**src/rtl/rs232_receiver_if.sv**
```systemverilog
// rtl/rs232_receiver_if.sv - serial RX line and received-byte outputs of the UART receiver
interface rs232_receiver_if;
  logic       rx;
  logic [7:0] data;
  logic       data_valid;
  logic       frame_error;
  logic       busy;

  modport master (
    input  rx,
    output data,
    output data_valid,
    output frame_error,
    output busy
  );

  modport slave (
    output rx,
    input  data,
    input  data_valid,
    input  frame_error,
    input  busy
  );
endinterface

```
**src/rtl/rs232_receiver.sv**
```systemverilog
// rtl/rs232_receiver.sv - 8N1 UART receiver with mid-bit sampling and framing-error strobe
module rs232_receiver #(
  parameter int CLK_DIVIDER = 3125
) (
  input  logic                  clk,
  input  logic                  rst,
  rs232_receiver_if.master      bus
);

  localparam int          HALF    = CLK_DIVIDER / 2;
  localparam logic [15:0] HALF_M1 = 16'(HALF - 1);
  localparam logic [15:0] BIT_M1  = 16'(CLK_DIVIDER - 1);

  typedef enum logic [1:0] {
    IDLE  = 2'd0,
    START = 2'd1,
    DATA  = 2'd2,
    STOP  = 2'd3
  } state_t;

  state_t      state;
  logic [15:0] tick;
  logic [3:0]  bit_cnt;
  logic [7:0]  shreg;
  logic        s1;
  logic        rx_s;
  logic        prev;
  logic [7:0]  data_q;
  logic        data_valid_q;
  logic        frame_error_q;
  logic        busy_q;

  assign bus.data        = data_q;
  assign bus.data_valid  = data_valid_q;
  assign bus.frame_error = frame_error_q;
  assign bus.busy        = busy_q;

  // Synchroniser and edge-detect history reset high so a quiet line never looks like a start edge.
  always_ff @(posedge clk) begin
    if (rst) begin
      s1            <= 1'b1;
      rx_s          <= 1'b1;
      prev          <= 1'b1;
      state         <= IDLE;
      tick          <= 16'd0;
      bit_cnt       <= 4'd0;
      shreg         <= 8'h00;
      data_q        <= 8'h00;
      data_valid_q  <= 1'b0;
      frame_error_q <= 1'b0;
      busy_q        <= 1'b0;
    end else begin
      s1            <= bus.rx;
      rx_s          <= s1;
      prev          <= rx_s;
      data_valid_q  <= 1'b0;
      frame_error_q <= 1'b0;

      case (state)
        IDLE: begin
          tick <= 16'd0;
          if (prev && !rx_s) begin
            state  <= START;
            busy_q <= 1'b1;
          end
        end

        START: begin
          if (tick == HALF_M1) begin
            tick    <= 16'd0;
            bit_cnt <= 4'd0;
            if (!rx_s) begin
              state <= DATA;
            end else begin
              state  <= IDLE;
              busy_q <= 1'b0;
            end
          end else begin
            tick <= tick + 16'd1;
          end
        end

        DATA: begin
          if (tick == BIT_M1) begin
            shreg   <= {rx_s, shreg[7:1]};
            tick    <= 16'd0;
            bit_cnt <= bit_cnt + 4'd1;
            if (bit_cnt == 4'd7) begin
              state <= STOP;
            end
          end else begin
            tick <= tick + 16'd1;
          end
        end

        STOP: begin
          // Return to IDLE at the stop sample itself so a start bit right after it is not missed.
          if (tick == BIT_M1) begin
            if (rx_s) begin
              data_q       <= shreg;
              data_valid_q <= 1'b1;
            end else begin
              frame_error_q <= 1'b1;
            end
            state  <= IDLE;
            busy_q <= 1'b0;
            tick   <= 16'd0;
          end else begin
            tick <= tick + 16'd1;
          end
        end

        default: begin
          state  <= IDLE;
          busy_q <= 1'b0;
          tick   <= 16'd0;
        end
      endcase
    end
  end

endmodule
```
**src/flat_wrapper.sv**
```systemverilog
// flat-port wrapper written by rule: the top's interface ports become plain ports
module rs232_receiver_flat 
#(
  parameter int CLK_DIVIDER = 3125
)
  (clk, rst, bus_rx, bus_data, bus_data_valid, bus_frame_error, bus_busy);
  rs232_receiver_if bus_i ();
  input  logic clk;
  input  logic rst;
  input wire logic [$bits(bus_i.rx)-1:0] bus_rx;
  output wire logic [$bits(bus_i.data)-1:0] bus_data;
  output wire logic [$bits(bus_i.data_valid)-1:0] bus_data_valid;
  output wire logic [$bits(bus_i.frame_error)-1:0] bus_frame_error;
  output wire logic [$bits(bus_i.busy)-1:0] bus_busy;
  assign bus_i.rx = bus_rx;
  assign bus_data = bus_i.data;
  assign bus_data_valid = bus_i.data_valid;
  assign bus_frame_error = bus_i.frame_error;
  assign bus_busy = bus_i.busy;
  rs232_receiver #(.CLK_DIVIDER(CLK_DIVIDER)) u_core (.clk(clk), .rst(rst), .bus(bus_i));
endmodule
```
**config.mk**
```make
export PLATFORM = asap7
export DESIGN_NAME = rs232_receiver_flat
export DESIGN_NICKNAME = d
export VERILOG_FILES = /design/src/rtl/rs232_receiver_if.sv /design/src/rtl/rs232_receiver.sv /design/src/flat_wrapper.sv
export SDC_FILE = /design/constraint.sdc
export NUM_CORES = 1
export LEC_CHECK = 0
export BUFFER_PORTS_ARGS = -buffer_cell BUFx2_ASAP7_75t_R
export CAP_MARGIN = 10
export CORE_AREA = 1.5 1.5 9.5 9.7
export CORNER = BC
export CTS_CLUSTER_DIAMETER = 8
export DETAILED_ROUTE_END_ITERATION = 12
export DIE_AREA = 0 0 11 11.2
export PLACE_DENSITY_LB_ADDON = 0.3
export SYNTH_ARGS = -nofsm -noshare
export SYNTH_HDL_FRONTEND = slang
export SYNTH_SLANG_ARGS = --single-unit
export TNS_END_PERCENT = 10
```
**constraint.sdc**
```tcl
# times in ps, capacitances in fF
create_clock -name clk -period 205 [get_ports clk]
set_input_delay 41 -clock clk [delete_from_list [all_inputs] [get_ports clk]]
set_output_delay 41 -clock clk [all_outputs]
set_load 5 [all_outputs]
```
==> flow_summary.yaml, run 1 <==
outcome:
  status: "complete, no violations"
detailed_routing:
  m2Wirelength_um: 184
  routedWlPerCell_um: 1.48
  vias: 1852
  drt-total-wl_um: 447
  drtIter0Drc: 42
  wl_m3_um: 229
  via_per_inst: 6.11
  dr_wl_m4_um: 25
  route.detailed.drc: 0
  drtPass1Iterations: 2
  ant_nets: 0
placement:
  hpwlAfterDp_um: 325
  dp_cells: 295
  place.gp.congestion: 0.524
  place.port_buffers: 13
critical_path:
  path_class: "reg -> reg"
  startpoint_type: "flip-flop"
  cp.required_ps: 238
  cp.arrival_ps: 230
  path_max_fanout: 5
  crit_path_end_kind: "flip-flop"
power:
  combPwrFrac_pct: 3.1
  p_sw_w: 0.000125
  powerDensity_nw_per_um2: 17600
  vdd_drop_max_mv: 4.14
  p_int_w: 0.000465
  power_w: 0.000590
  p_leak_nw: 22.7
  seq_power_share_pct: 55.1
  pwr-share-clk_pct: 41.8
  swShare_pct: 21.1
sta:
  period_needed_ps: 197
  skew_ps: 5.49
  worst_slew_pin_slew_ps: 42.2
  setup_violations: 0
  whs_ps: 11.9
  period_share_pct: 95.9
  slew_violations: 0
  max_freq_ghz: 5.09
  fin_tns_setup_ps: 0
  hold_viol: 0
  rsz0062_at_grt: "false"
  max_slew_margin_pct: 86.8
floorplan:
  die_w_um: 11
  start_util_pct: 47.1
  rows: 29
  core_area_um2: 62.2
  dieArea_um2: 123
  io_pins: 14
  chipHeight_um: 11.2
cts:
  clkTransAtPathRegs_ps: 31
  ctsLongestPathBuffers: 2
  cts_buffers: 5
  clk_latency_ps: 42
  post_cts_resized: 0
  cts_sinks: 44
  postCtsSetupRepairBufs: 0
  cts_tree: "built"
  cts.root.buffer_cell: "BUFx2"
  htree_levels: 2
  hold_buffers: 0
grt:
  grt_max_degree: 21
  track_usage_pct: 4.70
  first_global_vias: 1789
  overflow: 0
  grt_pass1_wl_um: 771
synth:
  syn-num-nets: 221
  ys_seq_area_share_pct: 43.8
  ys_types: 30
  synth_area_um2: 29.3
  ys_seq_elements: 44
  ys_warn_count: 1
  syn_area_per_cell_um2: 0.134
  syn_inst: 218
layout:
  final_cells: 303
  antenna-diode-count: 0
  layout_commonest_cell: "DFFHQNx1"
  post-route-util_pct: 53.8
  area_delta_synth_final_pct: 14.4
  final_cell_mix: "DFFHQNx1 (44), INVx1 (28), NAND2x1 (26)"
  register_area_um2: 12.8
  multiInputGateArea_um2: 13.9
  drive_gt1_share_pct: 34.7
  fillers: 327
  finalNetCount: 247
job:
  drv_cap: 0
min_path:
  hold_path_class: "in -> reg"
[per-stage QoR]
| stage | worst slack [ps] | instance area [um2] |
|---|---|---|
| floorplan | 1.22 | 29.3 |
| global placement | 11.5 | 32.4 |
| detailed placement | 8.50 | 32.4 |
| CTS | 8.66 | 33.5 |
| global route | 3.02 | 33.5 |
| finish | 8.35 | 33.5 |
[synth_stat cells]
library cell / count / area share [%]
AND5x1: 3 / 1.2
INVx1: 28 / 4.2
OA21x2: 1 / 0.35
DFFHQNx1: 44 / 44
NOR3x1: 1 / 0.55
AND4x1: 7 / 2.4
BUFx3: 3 / 0.90
AND4x2: 1 / 0.40
OA31x2: 1 / 0.75
NOR2x1: 11 / 3.3
AO21x1: 3 / 0.90
OA211x2: 18 / 7.2
OAI21x1: 5 / 2.0
NAND2x1: 26 / 7.8
AND3x1: 13 / 3.9
AO32x1: 1 / 0.40
BUFx12f: 1 / 0.90
OR4x1: 3 / 1.0
OR5x1: 1 / 0.40
AND3x4: 1 / 0.70
AND2x2: 12 / 3.6
AOI21x1: 5 / 2.0
OR3x1: 9 / 2.7
XNOR2x2: 2 / 1.1
BUFx6f: 2 / 1.0
BUFx4f: 1 / 0.40
XOR2x2: 5 / 2.7
AND5x2: 1 / 1.0
BUFx2: 5 / 1.2
OR2x2: 4 / 1.2
[critical path, cell delays in order, from the launching register on]
cell and delay [ps]:
DFFHQNx1 51, OR5x1 42, OR4x1 31, OR3x1 25, XOR2x2 25, AND2x2 14
[routing by layer]
metal	GRT usage, %	vias up	part of all wire [%]
M7	0	-	0
M6	0	0	0
M5	1.26	0	1.8
M4	1.45	13	5.6
M3	9.92	61	51
M2	10.1	997	41
M1	-	781	-
[path summary, 6_finish.rpt]
kind / from / cells after the start / end / slack [ps]
worst max-delay path: u_core.tick[8] / 5 / u_core.tick[15] / 8
worst min-delay path: bus_rx / 2 / u_core.s1 / 12
worst max register to register: u_core.tick[8] / 5 / u_core.tick[15] / 8
worst min register to register: u_core.s1 / 1 / u_core.rx_s / 32
[registers in the layout, summed over array words and instances (netlist names)]
signal                  cells
u_core.state                2
u_core.s1                   1
u_core.prev                 1
u_core.rx_s                 1
u_core.bus.frame_error      1
u_core.bus.data_valid       1
u_core.bus.busy             1
u_core.shreg                8
u_core.bus.data             8
u_core.bit_cnt              4
u_core.tick                16
[cells by family (layout without fill, tap and decap cells)]
kind of cell	Yosys count	count (layout)	share of synthesized area, %
compound gates	34	34	13.6
xor+xnor	7	7	3.84
buf+inv	40	67	8.62
flops	44	44	43.8
simple gates	93	93	30.1
[power groups by stage]
stage / Combinational [W] / Sequential, W / Clock (W)
final: 0.0000183 / 0.000325 / 0.000246
after floorplan: 0.0000158 / 0.000337 / 0
after global placement: 0.0000183 / 0.000338 / 0
after detailed placement: 0.0000183 / 0.000338 / 0
after CTS: 0.0000184 / 0.000325 / 0.000248
after global routing: 0.0000193 / 0.000325 / 0.000256
[layout make-up]
class,count,share of cell area (%)
multi-input cells,134,41.6
flip-flops and latches,44,38.3
repair buffers,31,8.06
well taps,58,5.05
inverters,28,3.66
clock buffers,7,3.09
clock inverters,1,0.218
No activity file was read; power rests on OpenSTA's default activity.
==> run 2: changes to the inputs <==
--- a/config.mk
+++ b/config.mk
@@ -13,6 +13,7 @@
 export DETAILED_ROUTE_END_ITERATION = 12
 export DIE_AREA = 0 0 11 11.2
 export PLACE_DENSITY_LB_ADDON = 0.3
+export RECOVER_POWER = 25
 export SYNTH_ARGS = -nofsm -noshare
 export SYNTH_HDL_FRONTEND = slang
 export SYNTH_SLANG_ARGS = --single-unit
==> constraint.sdc (replaced) <==
# times in ps, capacitances in fF
create_clock -name clk -period 210 [get_ports clk]
set_input_delay 42 -clock clk [delete_from_list [all_inputs] [get_ports clk]]
set_output_delay 42 -clock clk [all_outputs]
set_load 5 [all_outputs]
==> run 2 against run 1 <==
Power is 2.7% lower. Die area unchanged. Largest cell class unchanged. Non-clock buffer count fell by 2. Clock skew decreased by 1.1 ps. Critical path type unchanged. Largest power group unchanged. Critical endpoint is now u_core.tick[9]. Fmax shrank 1.6%. Via count is 2.5% lower. Critical path depth is the same. Global-route usage fell by 0.33 points.
==> flow_summary.yaml, run 2 (synthesized netlist as in run 1, its figures left out) <==
placement:
  hpwlAfterDp_um: 308
  placed_area_um2: 32.1
  dp_cells: 293
  place.port_buffers: 13
  place.gp.congestion: 0.515
critical_path:
  crit_path_top_delay_cell: "DFFHQNx1"
  critical_path_buf_inv_count: 0
  path_class: "reg -> reg"
  reg2reg_slack_ps: 10
  crit_path_end_kind: "flip-flop"
  cp.arrival_ps: 231
  startpoint_type: "flip-flop"
  cp.required_ps: 241
  critPathTopFamily: "simple AND/OR/NAND/NOR gates"
  crit_path_max_incr_delay_ps: 50
  path_cells: "AND3x4 > AND5x1 > AO21x1 > AOI21x1 > AND3x1"
  path_max_fanout: 16
layout:
  drive_gt1_share_pct: 34.2
  final_cell_mix: "DFFHQNx1 (44), INVx1 (28), NAND2x1 (26)"
  area_delta_synth_final_pct: 13.6
  final_cells: 301
  regMostFlops: "u_core.tick"
  layout_commonest_cell: "DFFHQNx1"
  finalNetCount: 245
  antenna-diode-count: 0
  fin_area_um2: 33.2
  largest_reg_flops: 16
detailed_routing:
  drtIter0Drc: 31
  ant_nets: 0
  via_per_inst: 6.00
  route.detailed.drc: 0
  wl_m3_um: 198
  m2Wirelength_um: 184
  drt-total-wl_um: 414
  vias: 1806
  dr_wl_m4_um: 19
  routedWlPerCell_um: 1.38
  drtPass1Iterations: 4
floorplan:
  start_util_pct: 47.1
  io_pins: 14
  dieArea_um2: 123
  chipHeight_um: 11.2
  core_area_um2: 62.2
  rows: 29
  die_w_um: 11
cts:
  clkTransAtPathRegs_ps: 31
  hold_buffers: 0
  cts_sinks: 44
  postCtsSetupRepairBufs: 0
  ctsLongestPathBuffers: 2
  cts_tree: "built"
  cts_buffers: 5
  post_cts_resized: 0
  clk_latency_ps: 41
  cts.root.buffer_cell: "BUFx2"
  htree_levels: 2
sta:
  hold_viol: 0
  skew_ps: 4.36
  fin_tns_setup_ps: 0
  period_needed_ps: 200
  rsz0062_at_grt: "false"
  max_freq_ghz: 5.00
  worst_slew_pin_slew_ps: 79.9
  period_share_pct: 95.1
  whs_ps: 13.0
  setup_violations: 0
  slew_violations: 0
  max_slew_margin_pct: 75.0
grt:
  first_global_vias: 1723
  track_usage_pct: 4.38
  grt_max_degree: 22
  grt_pass1_wl_um: 721
  overflow: 0
power:
  powerDensity_nw_per_um2: 17300
  vdd_drop_max_mv: 4.89
  p_leak_nw: 22.4
min_path:
  hold_path_class: "in -> reg"
job:
  drv_cap: 0
outcome:
  status: "complete, no violations"
==> run 2: changes by cell type in the layout (fill, tap and decap cells not counted), sizes merged <==
| cell | previous run | this run |
|---|---|---|
| BUF | 38 | 36 |
==> run 2: area by class of cell <==
type                            count  area, um2
Fill cell                         321       28.9
Sequential cell                    44       12.8
Clock buffer                        7       1.04
Multi-Input combinational cell    134       13.9
Timing Repair Buffer               29       2.46
Inverter                           28       1.22
Clock inverter                      1     0.0729
Tap cell                           58       1.69
==> run 2: metrics by stage <==
step                      setup slack [ps]  utilization [%]  power [W]
after floorplan                       6.22                -   0.000345
after global placement                12.9             51.7   0.000347
after detailed placement              12.4             51.7   0.000347
after CTS                             11.5             53.5   0.000575
after global routing                  3.42             53.5   0.000583
final                                 10.2             53.5   0.000574
==> run 2: metal layers <==
| metal | vias to the layer above | global-route usage (%) | part of all wire, % |
|---|---|---|---|
| M6 | 0 | 0 | 0 |
| M5 | 0 | 1.56 | 2.7 |
| M7 | - | 0 | 0 |
| M1 | 777 | - | - |
| M3 | 56 | 8.64 | 48 |
| M4 | 15 | 1.45 | 4.6 |
| M2 | 958 | 9.62 | 44 |
==> run 2: final timing paths <==
check | startpoint | endpoint | depth (start not counted)
worst max-delay path | u_core.tick[6] | u_core.tick[9] | 5
worst min-delay path | bus_rx | u_core.s1 | 2
worst max register to register | u_core.tick[6] | u_core.tick[9] | 5
worst min register to register | u_core.s1 | u_core.rx_s | 1
==> run 2: power breakdown <==
part,switching (W),internal (W),leakage (nW)
registers,0.00000132,0.000316,7.16
clock network,0.000109,0.000131,0.951
logic,0.0000105,0.00000671,14.3
total,0.000120,0.000454,22.4
==> run 3: changes to the inputs <==
--- a/config.mk
+++ b/config.mk
@@ -14,6 +14,7 @@
 export DIE_AREA = 0 0 11 11.2
 export PLACE_DENSITY_LB_ADDON = 0.3
 export RECOVER_POWER = 25
+export REMOVE_ABC_BUFFERS = 1
 export SYNTH_ARGS = -nofsm -noshare
 export SYNTH_HDL_FRONTEND = slang
 export SYNTH_SLANG_ARGS = --single-unit
==> run 3 against run 2 <==
Global-route usage increased by 0.064 points. Design area increased by 0.13%. Highest routed layer unchanged. Flip-flop and latch count unchanged. Core utilization increased by 0.070 points. Critical path type unchanged.
==> flow_summary.yaml, run 3 (synthesized netlist as in run 1, its figures left out) <==
outcome:
  status: "complete, no violations"
cts:
  postCtsSetupRepairBufs: 0
  post_cts_resized: 0
  clk_latency_ps: 42
  cts_tree: "built"
  ctsLongestPathBuffers: 2
  clkTransAtPathRegs_ps: 32
  cts_buffers: 5
  htree_levels: 2
  cts.root.buffer_cell: "BUFx2"
  hold_buffers: 0
  cts_sinks: 44
detailed_routing:
  drtPass1Iterations: 2
  routedWlPerCell_um: 1.38
  drtIter0Drc: 24
  ant_nets: 0
  wl_m3_um: 206
  dr_wl_m4_um: 19
  vias: 1831
  via_per_inst: 6.04
  m2Wirelength_um: 184
  route.detailed.drc: 0
  drt-total-wl_um: 418
sta:
  skew_ps: 4.56
  max_slew_margin_pct: 75.3
  hold_viol: 0
  period_needed_ps: 202
  rsz0062_at_grt: "false"
  period_share_pct: 96.2
  max_freq_ghz: 4.95
  worst_slew_pin_slew_ps: 79.2
  slew_violations: 0
  setup_violations: 0
layout:
  regMostFlops: "u_core.tick"
  area_delta_synth_final_pct: 13.7
  post-route-util_pct: 53.5
  antenna-diode-count: 0
  final_cell_mix: "DFFHQNx1 (44), INVx1 (28), NAND2x1 (26)"
  finalNetCount: 247
  layout_commonest_cell: "DFFHQNx1"
  drive_gt1_share_pct: 34.7
  largest_reg_flops: 16
floorplan:
  dieArea_um2: 123
  die_w_um: 11
  rows: 29
  start_util_pct: 47.1
  core_area_um2: 62.2
  chipHeight_um: 11.2
  io_pins: 14
power:
  p_leak_nw: 22.5
  powerDensity_nw_per_um2: 16600
  power_w: 0.000553
  vdd_drop_max_mv: 4.86
grt:
  first_global_vias: 1706
  overflow: 0
  grt_pass1_wl_um: 727
  grt_max_degree: 19
  track_usage_pct: 4.44
job:
  drv_cap: 0
critical_path:
  cp.arrival_ps: 235
  startpoint_type: "flip-flop"
  cp.required_ps: 243
  crit_path_end_kind: "flip-flop"
  reg2reg_depth: 5
  path_class: "reg -> reg"
  path_max_fanout: 5
min_path:
  hold_depth: 2
  hold_path_class: "in -> reg"
placement:
  place.gp.congestion: 0.544
  hpwlAfterDp_um: 323
  place.port_buffers: 13
==> run 3: changes by cell type in the layout (fill, tap and decap cells not counted) <==
cell    previous run  this run
BUFx3             14        15
INVx6              0         1
BUFx2             18        19
BUFx12             1         0
==> run 3: area by class of cell <==
class                           instances  area, um2
Fill cell                             316       28.9
Multi-Input combinational cell        134       13.9
Sequential cell                        44       12.8
Timing Repair Buffer                   31       2.62
Tap cell                               58       1.69
Inverter                               28       1.22
Clock buffer                            6      0.802
Clock inverter                          2      0.190
==> run 3: metrics by stage <==
step	cell area, um2	hold WS, ps	TNS (ps)	worst slack, ps	cells
2_1_floorplan	28.0	30.4	-104	-17.4	206
3_3_place_gp	32.3	30.4	0	12.9	295
3_5_place_dp	32.3	30.6	0	9.02	295
4_1_cts	33.3	12.1	0	8.48	303
5_1_grt	33.3	11.2	0	1.15	303
6_report	33.3	13.1	0	7.96	303
==> run 3: path summary, 6_finish.rpt <==
kind	startpoint	endpoint	slack, ps
min	rst	u_core.bit_cnt[3]	13
max	u_core.tick[3]	u_core.tick[15]	8
max reg2reg	u_core.tick[3]	u_core.tick[15]	8
min reg2reg	u_core.s1	u_core.rx_s	28
==> run 3: metal layers <==
layer	GRT usage [%]	part of all wire [%]	vias to the layer above
M7	0	0	-
M6	0	0	0
M5	1.19	1.9	0
M4	1.58	4.5	12
M3	8.94	49	65
M2	9.80	44	973
M1	-	-	781
==> run 3: where the power goes <==
group,total (W),leakage [nW],internal (W),switching (W)
logic,0.0000167,14.5,0.00000655,0.0000101
clock network,0.000219,0.821,0.000104,0.000115
registers,0.000318,7.16,0.000316,0.00000172
total,0.000553,22.5,0.000426,0.000127
==> run 3: critical path, stage by stage, from the launching register on <==
cell	delay [ps]
DFFHQNx1	54
OR4x1	42
OR4x1	33
OR3x1	26
XOR2x2	25
AND2x2	14
